**src/rtl/uart_pkg.sv**
```systemverilog
// Shared UART definitions: state encoding, frame geometry and baud divider derivation.
// TX and RX both take their timing from these functions so their bit periods agree.
package uart_pkg;

  localparam int DATA_BITS = 8;

  typedef enum logic [2:0] {
    IDLE   = 3'd0,
    START  = 3'd1,
    DATA   = 3'd2,
    PARITY = 3'd3,
    STOP   = 3'd4
  } uart_state_e;

  // Terminal count of a divider that ticks once per bit period.
  function automatic int bit_div(input int clk_freq, input int baud_rate);
    return clk_freq / baud_rate - 1;
  endfunction

  // Terminal count for the receiver's 16x oversampling tick.
  function automatic int ovs_tick_div(input int clk_freq, input int baud_rate);
    return clk_freq / (baud_rate * 16) - 1;
  endfunction

  function automatic int cnt_width(input int max_val);
    return (max_val < 1) ? 1 : $clog2(max_val + 1);
  endfunction

endpackage

```
**src/rtl/uart_baud_gen.sv**
```systemverilog
// Free-running divider: tick_o is high for one clock when the count reaches DIV, only while en_i.
// clr_i or a tick restarts the count at zero; with en_i low the count holds.
module uart_baud_gen
  import uart_pkg::*;
#(
  parameter int DIV = 433
) (
  input  logic clk,
  input  logic rst_n,
  input  logic en_i,
  input  logic clr_i,
  output logic tick_o
);

  localparam int CW = cnt_width(DIV);

  logic [CW-1:0] cnt_q, cnt_d;

  assign tick_o = en_i && (cnt_q == CW'(DIV));

  always_comb begin
    cnt_d = cnt_q;
    if (clr_i || tick_o) begin
      cnt_d = '0;
    end else if (en_i) begin
      cnt_d = cnt_q + 1'b1;
    end
  end

  always_ff @(posedge clk) begin
    if (!rst_n) begin
      cnt_q <= '0;
    end else begin
      cnt_q <= cnt_d;
    end
  end

endmodule

```
**src/rtl/uart_tx_rtl.sv**
```systemverilog
// UART transmitter: one byte per valid/ready handshake, start + 8 data LSB first + optional parity + 1/2 stop bits.
// txd falls on the handshake edge; tx_ready is low for the whole frame, so producers simply stall.
module uart_tx_rtl
  import uart_pkg::*;
#(
  parameter int CLK_FREQ   = 50_000_000,
  parameter int BAUD_RATE  = 115200,
  parameter int PARITY_EN  = 0,
  parameter int PARITY_ODD = 0,
  parameter int STOP_BITS  = 1
) (
  input  logic       clk,
  input  logic       rst_n,
  input  logic [7:0] tx_data,
  input  logic       tx_valid,
  output logic       tx_ready,
  output logic       txd,
  output logic       busy
);

  localparam int BIT_DIV = bit_div(CLK_FREQ, BAUD_RATE);
  localparam int BCW     = $clog2(DATA_BITS);

  generate
    if (STOP_BITS < 1 || STOP_BITS > 2) begin : g_bad_stop_bits
      $error("uart_tx_rtl: STOP_BITS must be 1 or 2, got %0d", STOP_BITS);
    end
  endgenerate

  uart_state_e    state_q, state_d;
  logic [7:0]     shift_q, shift_d;
  logic [BCW-1:0] bit_cnt_q, bit_cnt_d;
  logic           stop_cnt_q, stop_cnt_d;
  logic           parity_q, parity_d;
  logic           txd_q, txd_d;
  logic           handshake;
  logic           bit_tick;

  assign tx_ready  = (state_q == IDLE);
  assign busy      = ~tx_ready;
  assign handshake = tx_valid && tx_ready;
  assign txd       = txd_q;

  uart_baud_gen #(
    .DIV (BIT_DIV)
  ) u_baud (
    .clk    (clk),
    .rst_n  (rst_n),
    .en_i   (busy),
    .clr_i  (handshake),
    .tick_o (bit_tick)
  );

  always_comb begin
    state_d    = state_q;
    shift_d    = shift_q;
    bit_cnt_d  = bit_cnt_q;
    stop_cnt_d = stop_cnt_q;
    parity_d   = parity_q;
    txd_d      = 1'b1;

    case (state_q)
      IDLE: begin
        if (handshake) begin
          shift_d    = tx_data;
          parity_d   = (^tx_data) ^ (PARITY_ODD != 0);
          bit_cnt_d  = '0;
          stop_cnt_d = 1'b0;
          state_d    = START;
        end
      end
      START: begin
        if (bit_tick) begin
          bit_cnt_d = '0;
          state_d   = DATA;
        end
      end
      DATA: begin
        if (bit_tick) begin
          shift_d   = shift_q >> 1;
          bit_cnt_d = bit_cnt_q + 1'b1;
          if (bit_cnt_q == BCW'(DATA_BITS - 1)) begin
            state_d = (PARITY_EN != 0) ? PARITY : STOP;
          end
        end
      end
      PARITY: begin
        if (bit_tick) begin
          state_d = STOP;
        end
      end
      STOP: begin
        if (bit_tick) begin
          if (stop_cnt_q == 1'(STOP_BITS - 1)) begin
            stop_cnt_d = 1'b0;
            state_d    = IDLE;
          end else begin
            stop_cnt_d = stop_cnt_q + 1'b1;
          end
        end
      end
      default: begin
        state_d    = IDLE;
        bit_cnt_d  = '0;
        stop_cnt_d = 1'b0;
      end
    endcase

    // txd is registered from the next state so the line changes on the same edge as the state.
    case (state_d)
      START:   txd_d = 1'b0;
      DATA:    txd_d = shift_d[0];
      PARITY:  txd_d = parity_d;
      default: txd_d = 1'b1;
    endcase
  end

  always_ff @(posedge clk) begin
    if (!rst_n) begin
      state_q    <= IDLE;
      shift_q    <= '0;
      bit_cnt_q  <= '0;
      stop_cnt_q <= 1'b0;
      parity_q   <= 1'b0;
      txd_q      <= 1'b1;
    end else begin
      state_q    <= state_d;
      shift_q    <= shift_d;
      bit_cnt_q  <= bit_cnt_d;
      stop_cnt_q <= stop_cnt_d;
      parity_q   <= parity_d;
      txd_q      <= txd_d;
    end
  end

endmodule

```
**config.mk**
```make
export PLATFORM = ihp-sg13g2
export DESIGN_NAME = uart_tx_rtl
export DESIGN_NICKNAME = d
export VERILOG_FILES = /design/src/rtl/uart_pkg.sv /design/src/rtl/uart_baud_gen.sv /design/src/rtl/uart_tx_rtl.sv
export SDC_FILE = /design/constraint.sdc
export NUM_CORES = 1
export LEC_CHECK = 0
export ABC_AREA = 1
export BUFFER_PORTS_ARGS = -buffer_cell sg13g2_buf_2
export CORE_MARGIN = 30
export CORE_UTILIZATION = 45
export DETAILED_ROUTE_END_ITERATION = 7
export GPL_ROUTABILITY_DRIVEN = 0
export PLACE_DENSITY = 0.66
export SYNTH_ARGS = -nofsm -noshare
export SYNTH_HDL_FRONTEND = slang
export SYNTH_SLANG_ARGS = --single-unit
```
**constraint.sdc**
```tcl
create_clock -name clk -period 1.31 [get_ports clk]
set_input_delay 0.131 -clock clk [delete_from_list [all_inputs] [get_ports clk]]
set_output_delay 0.131 -clock clk [all_outputs]
set_load 0.02 [all_outputs]
```
==> run summary, run 1 <==
WHS -> 0.119 ns
number of H-tree levels -> 2
Placeable Area -> 5700 um2
Setup Skew -> 0.00226 ns
unrepaired setup endpoints after global routing -> yes
Fill cells -> 351
final period utilization -> 0.930
worst hold path class -> in2reg
Post-synth top cells -> nand2_1, nor2_1, dfrbpq_1, inv_1, a21oi_1
Taps Inserted -> 0
share of layout cells above drive strength 1 -> 0.165
Die Y -> 136 um
TritonRoute pass-1 iters -> 4
sequential element share of the synthesized area -> 0.470
TNS Setup -> 0 ns
WP data arrival -> 1.30 ns
Req. time, crit path -> 1.39 ns
WHS Path Cells -> 3
routed vias -> 1197
Leakage -> 175 nW
final WL -> 4.05 mm
count leader, synth -> nand2_1
R2R depth -> 11
Cell Area, Placed -> 2910 um2
Worst slew margin -> 0.882
GR Util All Layers -> 0.0322
clock slew at reported path FFs -> 0.05 ns
synthesized cell area -> 2600 um2
drt via density -> 5.18
area grow syn2layout -> 15.3%
post-DR wirelength/cell -> 17.5 um
placed wire-length estimate -> 3.18 mm
die width -> 136 um
critical path class -> reg2reg
FMAX -> 821 MHz
Worst Max-Slew Pin Slew -> 0.295 ns
CTS tree -> done
Inst Count DP -> 223
Power Density -> 517 nW/um2
root buf cell -> buf_4
final slew viol count -> 0
critical path startpoint category -> register
main area contributors after synthesis -> dfrbpq_1, nand2_1, nor2_1
final-stage net count -> 241
first-pass GRT wire length -> 6.73 mm
pin count of the biggest net entering global routing -> 9
Num Clock Sinks -> 25
post-synth top area share -> 0.470
Top FF cell, synth -> dfrbpq_1
Place WS -> 0.131 ns
Synth Area per Inst -> 14.2 um2
Worst Setup Slack, final -> 0.0921 ns
row cnt -> 20
post-route cell area -> 3000 um2
crit path time final -> 1.22 ns
initial antenna violation count -> 0
crit path capture type -> register
initial core utilization -> 0.457
I/O pins -> 14
total CTS buffers -> 5
post-CTS setup buffer count -> 0
status -> completed
cells after synthesis -> 184
Antenna Cells -> 0
Power Total -> 1.55 mW
Die ar. -> 18500 um2
Seq cells post-synth -> 25
cts hold-fix bufs -> 0
max-fanout violation count -> 0
Warnings, synthesis -> 1
DR iter-0 viols -> 41
area leader, netlist -> dfrbpq_1
final global-route overflow total -> 0
worst skew pair latency -> 0.20 ns
max_cap viols -> 0
port bufs -> 13
Layout Cells excl Fill -> 231
# DRC -> 0
final setup violating endpoints -> 0
Peak VDD IR -> 3990 uV
antenna-violating nets left -> 0
CTS max path bufs -> 2
vias in the first global route -> 1239
Yosys cell types -> 26
final hold violation count -> 0
Critical Path Fanout Max -> 7
Layout Utilization -> 0.527
registers in the layout, summed over array words and instances (netlist names):
| signal | flops |
|---|---|
| bit_cnt_q | 3 |
| parity_q | 1 |
| shift_q | 8 |
| state_q | 3 |
| txd | 1 |
| u_baud.cnt_q | 9 |
cells by family after synthesis:
kind of cell | share of synthesized area
AOI/OAI and AO/OA | 0.0905
other | 0.00279
and+or+nand+nor | 0.317
xor gates and xnor gates | 0.0502
DFF | 0.470
buffers and inverters | 0.0690
final timing paths:
check	start	endpoint	slack (ns)
worst min register to register	bit_cnt_q[2]	bit_cnt_q[2]	0.29
worst max register to register	state_q[0]	txd	0.09
worst max-delay path	state_q[0]	txd	0.09
worst min-delay path	rst_n	bit_cnt_q[0]	0.12
what timing repair did:
item,in CTS,in global routing
setup endpoints to repair,0,1
resized for setup,0,1
endpoints found under the hold margin,0,0
cell type report:
class,count,area [um2],share of cell area
Multi-Input combinational cell,131,1200,0.398
Clock buffer,5,72.6,0.0242
Tie cell,25,181,0.0605
Sequential cell,25,1220,0.408
Clock inverter,3,16.3,0.00544
Inverter,24,140,0.0466
Timing Repair Buffer,18,171,0.0568
metal layers:
layer,wire (um),part of all wire,vias to the layer above,global-route usage
Metal5,0,0,-,0
Metal4,24,0.0059,0,0
Metal3,1870,0.46,8,0.0552
Metal2,2160,0.53,513,0.0759
Metal1,-,-,676,-
worst max-delay path, cell delays in order (launching register included):
cell	delay [ns]
dfrbpq_1	0.22
inv_4	0.05
nand2_2	0.06
nor2_2	0.15
inv_2	0.07
nor2_2	0.12
buf_1	0.16
nand2_1	0.06
nor2b_1	0.09
nand2_1	0.04
nand2_1	0.05
nand3_1	0.04
report_power, final:
group	internal, mW	switching, mW	total (mW)
clock	0.148	0.181	0.330
sequential	1.06	0.0103	1.07
combinational	0.0609	0.0870	0.148
total	1.27	0.279	1.55
placed cells by master, fill, tap and decap left out, drive strengths merged:
master,n
nor2b,5
dfrbpq,25
nand4,1
buf,23
nand2b,2
inv,27
and3,1
xor2,3
nand2,34
tiehi,25
nand3,10
xnor2,6
a22oi,7
a21oi,14
o21ai,3
nor3,11
nor2,34
Power figures use the tool's default switching activity.
==> run 2, diff against run 1 <==
--- a/config.mk
+++ b/config.mk
@@ -9,6 +9,7 @@
 export BUFFER_PORTS_ARGS = -buffer_cell sg13g2_buf_2
 export CORE_MARGIN = 30
 export CORE_UTILIZATION = 45
+export CTS_BUF_LIST = sg13g2_buf_8
 export DETAILED_ROUTE_END_ITERATION = 7
 export GPL_ROUTABILITY_DRIVEN = 0
 export PLACE_DENSITY = 0.66
==> run 2 against run 1 <==
Wire length fell by 0.32%. Maximum frequency rose by 0.95%. Die area is the same. Non-clock buffer count is the same. Clock power increased by 48%. Sequential cell count is the same. Register-to-register slack is essentially flat. Sequential power is essentially flat. First-iteration DRC count rose by 46%. Combinational power about the same. Worst hold slack improved by 0.059 ns. Largest cell class unchanged.
==> run summary, run 2 (synthesis gave the netlist of run 1 again) <==
row cnt -> 20
Power Density -> 563 nW/um2
CP cell instances -> inv_4 -> nand2_2 -> nor2_2 -> inv_2 -> nor2_2 -> buf_1 -> nand2_1 -> nor2b_1 -> nand2_1 -> nand2_1 -> nand3_1
worst hold path class -> in2reg
Die ar. -> 18500 um2
Comb power frac -> 0.086
max-fanout violation count -> 0
Sequential Power Share -> 0.629
post-CTS setup buffer count -> 0
Die Y -> 136 um
CTS max path bufs -> 2
vias in the first global route -> 1235
Leakage -> 174 nW
final setup violating endpoints -> 0
Placeable Area -> 5700 um2
Taps Inserted -> 0
Critical Path Source -> state_q[0]
routed vias -> 1191
Req. time, crit path -> 1.33 ns
Antenna Cells -> 0
port bufs -> 13
Worst Setup Slack, final -> 0.104 ns
WP data arrival -> 1.23 ns
critical path class -> reg2reg
largest registers -> u_baud.cnt_q: 9 flops, shift_q: 8 flops
final hold violation count -> 0
critical path startpoint category -> register
Num Clock Sinks -> 25
I/O pins -> 14
post-DR wirelength/cell -> 17.5 um
CTS tree -> done
die width -> 136 um
Place WS -> 0.131 ns
Clk network pwr share -> 0.285
Top reg by flops -> u_baud.cnt_q
drt via density -> 5.16
TritonRoute pass-1 iters -> 4
max_cap viols -> 0
clock slew at reported path FFs -> 0.03 ns
Psw -> 0.297 mW
share of layout cells above drive strength 1 -> 0.165
Layout Cells excl Fill -> 231
register area -> 1220 um2
crit path capture type -> register
Worst Max-Slew Pin Slew -> 0.296 ns
FMAX -> 829 MHz
worst skew pair latency -> 0.15 ns
Internal -> 1.42 mW
status -> completed
Worst slew margin -> 0.882
GR Util All Layers -> 0.0330
Sw Ratio -> 0.173
Fill cells -> 350
Setup Skew -> 0.00229 ns
crit path time final -> 1.21 ns
TNS Setup -> 0 ns
CP max stage cell -> dfrbpq_1
final-stage net count -> 241
pin count of the biggest net entering global routing -> 9
area grow syn2layout -> 17.0%
total CTS buffers -> 5
most frequent cells in the layout -> nand2_1, nor2_1, dfrbpq_1, tiehi, inv_1
max incr delay on CP -> 0.21 ns
Worst R2R Start -> state_q[0]
final WL -> 4.04 mm
CP most frequent cell -> nand2_1
Worst Hold Launch -> rst_n
number of H-tree levels -> 2
initial core utilization -> 0.457
placed wire-length estimate -> 3.18 mm
final period utilization -> 0.921
footprint of the multi-input gates -> 1200 um2
max FFs per register -> 9
final slew viol count -> 0
root buf cell -> buf_8
# DRC -> 0
Power Total -> 1.72 mW
Inst Count DP -> 223
initial antenna violation count -> 0
DR iter-0 viols -> 60
Peak VDD IR -> 2580 uV
final global-route overflow total -> 0
first-pass GRT wire length -> 6.80 mm
unrepaired setup endpoints after global routing -> no
most common cell after layout, fill and taps aside -> nand2_1
Critical Path Fanout Max -> 7
antenna-violating nets left -> 0
==> run 2: cell types whose count changed in the layout (fill, tap and decap cells not counted) <==
| cell | previous run | this run |
|---|---|---|
| buf_8 | 1 | 6 |
| buf_4 | 5 | 0 |
==> run 2: area by class of cell <==
cell class              count  area share
repair buffers             18      0.0560
inverters                  24      0.0459
multi-input cells         131       0.392
flip-flops and latches     25       0.402
clock inverters             3     0.00536
clock buffers               5      0.0387
tie cells                  25      0.0596
==> run 2: critical path, delay by kind of cell, from the launching register on <==
family | cells | cell delay, ns
AND/OR/NAND/NOR | 8 | 0.61
buffers and inverters | 3 | 0.27
flip-flops | 1 | 0.21
==> run 2: through the flow <==
step | cell area [um2] | utilization | hold slack [ns]
4_1_cts | 3040 | 0.534 | 0.168
2_1_floorplan | 2780 | - | 0.218
6_report | 3050 | 0.535 | 0.178
3_5_place_dp | 2910 | 0.511 | 0.282
5_1_grt | 3050 | 0.535 | 0.179
3_3_place_gp | 2910 | 0.511 | 0.284
==> run 2: power by group through the flow <==
stage / sequential, mW / combinational [mW] / clock (mW)
finish: 1.08 / 0.148 / 0.489
global route: 1.08 / 0.165 / 0.532
CTS: 1.08 / 0.148 / 0.503
detailed placement: 1.09 / 0.148 / 0
global placement: 1.09 / 0.147 / 0
floorplan: 1.09 / 0.105 / 0
==> run 2: repair_timing <==
item                       4_1_cts  5_1_grt
hold buffers                     0        0
resized for setup                0        1
hold endpoints to repair         0        0
setup endpoints to repair        0        1
==> run 2: path summary, 6_finish.rpt <==
kind              slack, ns      endpoint  depth (start not counted)
setup / recovery       0.10           txd                         11
hold / removal         0.18  bit_cnt_q[0]                          3
setup reg to reg       0.10           txd                         11
hold reg to reg        0.29  bit_cnt_q[2]                          2
==> run 2: layer usage <==
layer,wire (um),vias to the layer above,track usage
Metal3,1800,14,0.0562
Metal4,79,0,0
Metal5,0,-,0
Metal1,-,676,-
Metal2,2150,501,0.0779
==> run 3, diff against run 2 <==
--- a/config.mk
+++ b/config.mk
@@ -12,7 +12,7 @@
 export CTS_BUF_LIST = sg13g2_buf_8
 export DETAILED_ROUTE_END_ITERATION = 7
 export GPL_ROUTABILITY_DRIVEN = 0
-export PLACE_DENSITY = 0.66
+export SETUP_SLACK_MARGIN = 0.4
 export SYNTH_ARGS = -nofsm -noshare
 export SYNTH_HDL_FRONTEND = slang
 export SYNTH_SLANG_ARGS = --single-unit
==> run 3 against run 2 <==
First-iteration DRC count grew 50%. Design area rose by 17%. Critical path depth is 1 lower. Cell count rose by 19%. Wire length increased by 39%. Clock skew down 0.00093 ns. Clock-buffer cell count unchanged.
==> run summary, run 3 (synthesis gave the netlist of run 1 again) <==
worst skew pair latency -> 0.14 ns
post-route cell area -> 3580 um2
Die Y -> 136 um
Power Total -> 1.76 mW
post-DR wirelength/cell -> 20.4 um
max_cap viols -> 0
root buf cell -> buf_8
placed wire-length estimate -> 3.65 mm
final hold violation count -> 0
Taps Inserted -> 0
max FFs per register -> 9
initial core utilization -> 0.457
Psw -> 0.311 mW
Power Density -> 491 nW/um2
cts hold-fix bufs -> 0
most common cell after layout, fill and taps aside -> buf_1
CP max stage cell -> dfrbpq_2
Req. time, crit path -> 1.33 ns
die width -> 136 um
GR Util All Layers -> 0.0409
Peak VDD IR -> 3730 uV
clock slew at reported path FFs -> 0.03 ns
Placeable Area -> 5700 um2
WHS -> 0.183 ns
first-pass GRT wire length -> 8.33 mm
Top reg by flops -> u_baud.cnt_q
unrepaired setup endpoints after global routing -> yes
Metal4 WL post-DR -> 404 um
Antenna Cells -> 0
Worst Max-Slew Pin Slew -> 0.181 ns
most frequent cells in the layout -> buf_1, tiehi, nor2_1
DR iter-0 viols -> 90
Sequential Power Share -> 0.616
final global-route overflow total -> 0
Setup Skew -> 0.00136 ns
largest registers -> u_baud.cnt_q: 9 flops, shift_q: 8 flops
status -> completed
crit path capture type -> register
total CTS buffers -> 5
CTS tree -> done
CP cell instances -> inv_2 -> nand2_2 -> nor2_2 -> nand3_1 -> buf_4 -> buf_8 -> nor2_2 -> nor2_2 -> a22oi_1 -> nor2_1
TNS Setup -> 0 ns
Clk network pwr share -> 0.275
initial antenna violation count -> 0
# DRC -> 0
row cnt -> 20
Internal -> 1.45 mW
FMAX -> 872 MHz
max incr delay on CP -> 0.20 ns
critical path startpoint category -> register
final slew viol count -> 0
vias in the first global route -> 1372
final period utilization -> 0.875
Num Clock Sinks -> 25
WP data arrival -> 1.17 ns
Place WS -> 0.107 ns
port bufs -> 13
Fill cells -> 296
Comb power frac -> 0.109
number of H-tree levels -> 2
drt via density -> 5.51
area grow syn2layout -> 37.4%
Leakage -> 153 nW
TritonRoute pass-1 iters -> 4
share of layout cells above drive strength 1 -> 0.318
Worst Setup Slack, final -> 0.163 ns
Critical Path Fanout Max -> 7
pin count of the biggest net entering global routing -> 9
I/O pins -> 14
CTS max path bufs -> 2
CP most frequent cell -> nor2_2
Inst Count DP -> 223
Cell Area, Placed -> 2920 um2
final setup violating endpoints -> 0
crit path time final -> 1.15 ns
final WL -> 5.60 mm
Sw Ratio -> 0.177
Metal3 wire length -> 1.81 mm
Layout Utilization -> 0.628
Worst slew margin -> 0.928
final-stage net count -> 284
routed vias -> 1509
worst hold path class -> in2reg
max-fanout violation count -> 0
Layout Cells excl Fill -> 274
antenna-violating nets left -> 0
critical path class -> reg2reg
WL Metal2 -> 3.38 mm
Die ar. -> 18500 um2
## run 3: timing repair
| item | CTS | global route |
|---|---|---|
| setup buffers | 30 | 13 |
| gates resized for setup | 28 | 17 |
| endpoints found under the setup margin | 25 | 27 |
| cloned | 0 | 0 |
| pin swaps | 22 | 15 |
## run 3: path summary, 6_finish.rpt
check                      end  depth (start not counted)            start  slack (ns)
setup / recovery    shift_q[7]                         10  u_baud.cnt_q[1]        0.16
hold / removal    bit_cnt_q[1]                          3            rst_n        0.18
setup reg to reg    shift_q[7]                         10  u_baud.cnt_q[1]        0.16
hold reg to reg   bit_cnt_q[2]                          2     bit_cnt_q[2]        0.30
## run 3: routing by layer
layer / GRT usage / part of all wire / vias up
Metal2: 0.121 / 0.60 / 664
Metal1: - / - / 763
Metal3: 0.0501 / 0.32 / 82
Metal5: 0 / 0 / -
Metal4: 0.00152 / 0.072 / 0
## run 3: cell type report
class,count,area [um2],share of cell area
Clock buffer,5,118,0.0330
Clock inverter,3,16.3,0.00456
Inverter,24,154,0.0431
Multi-Input combinational cell,131,1310,0.366
Sequential cell,25,1240,0.347
Tie cell,25,181,0.0507
Timing Repair Buffer,61,557,0.156
## run 3: power by group through the flow
stage	clock, mW	combinational [mW]	sequential (mW)
2_1_floorplan	0	0.108	1.09
3_3_place_gp	0	0.144	1.09
3_5_place_dp	0	0.147	1.09
4_1_cts	0.493	0.165	1.08
5_1_grt	0.515	0.209	1.08
6_report	0.483	0.192	1.08
## run 3: worst max-delay path: cells and delay by family (launching register included)
family,cells,cell delay [ns]
buf+inv,3,0.23
flops,1,0.20
compound gates,1,0.09
simple gates,6,0.51
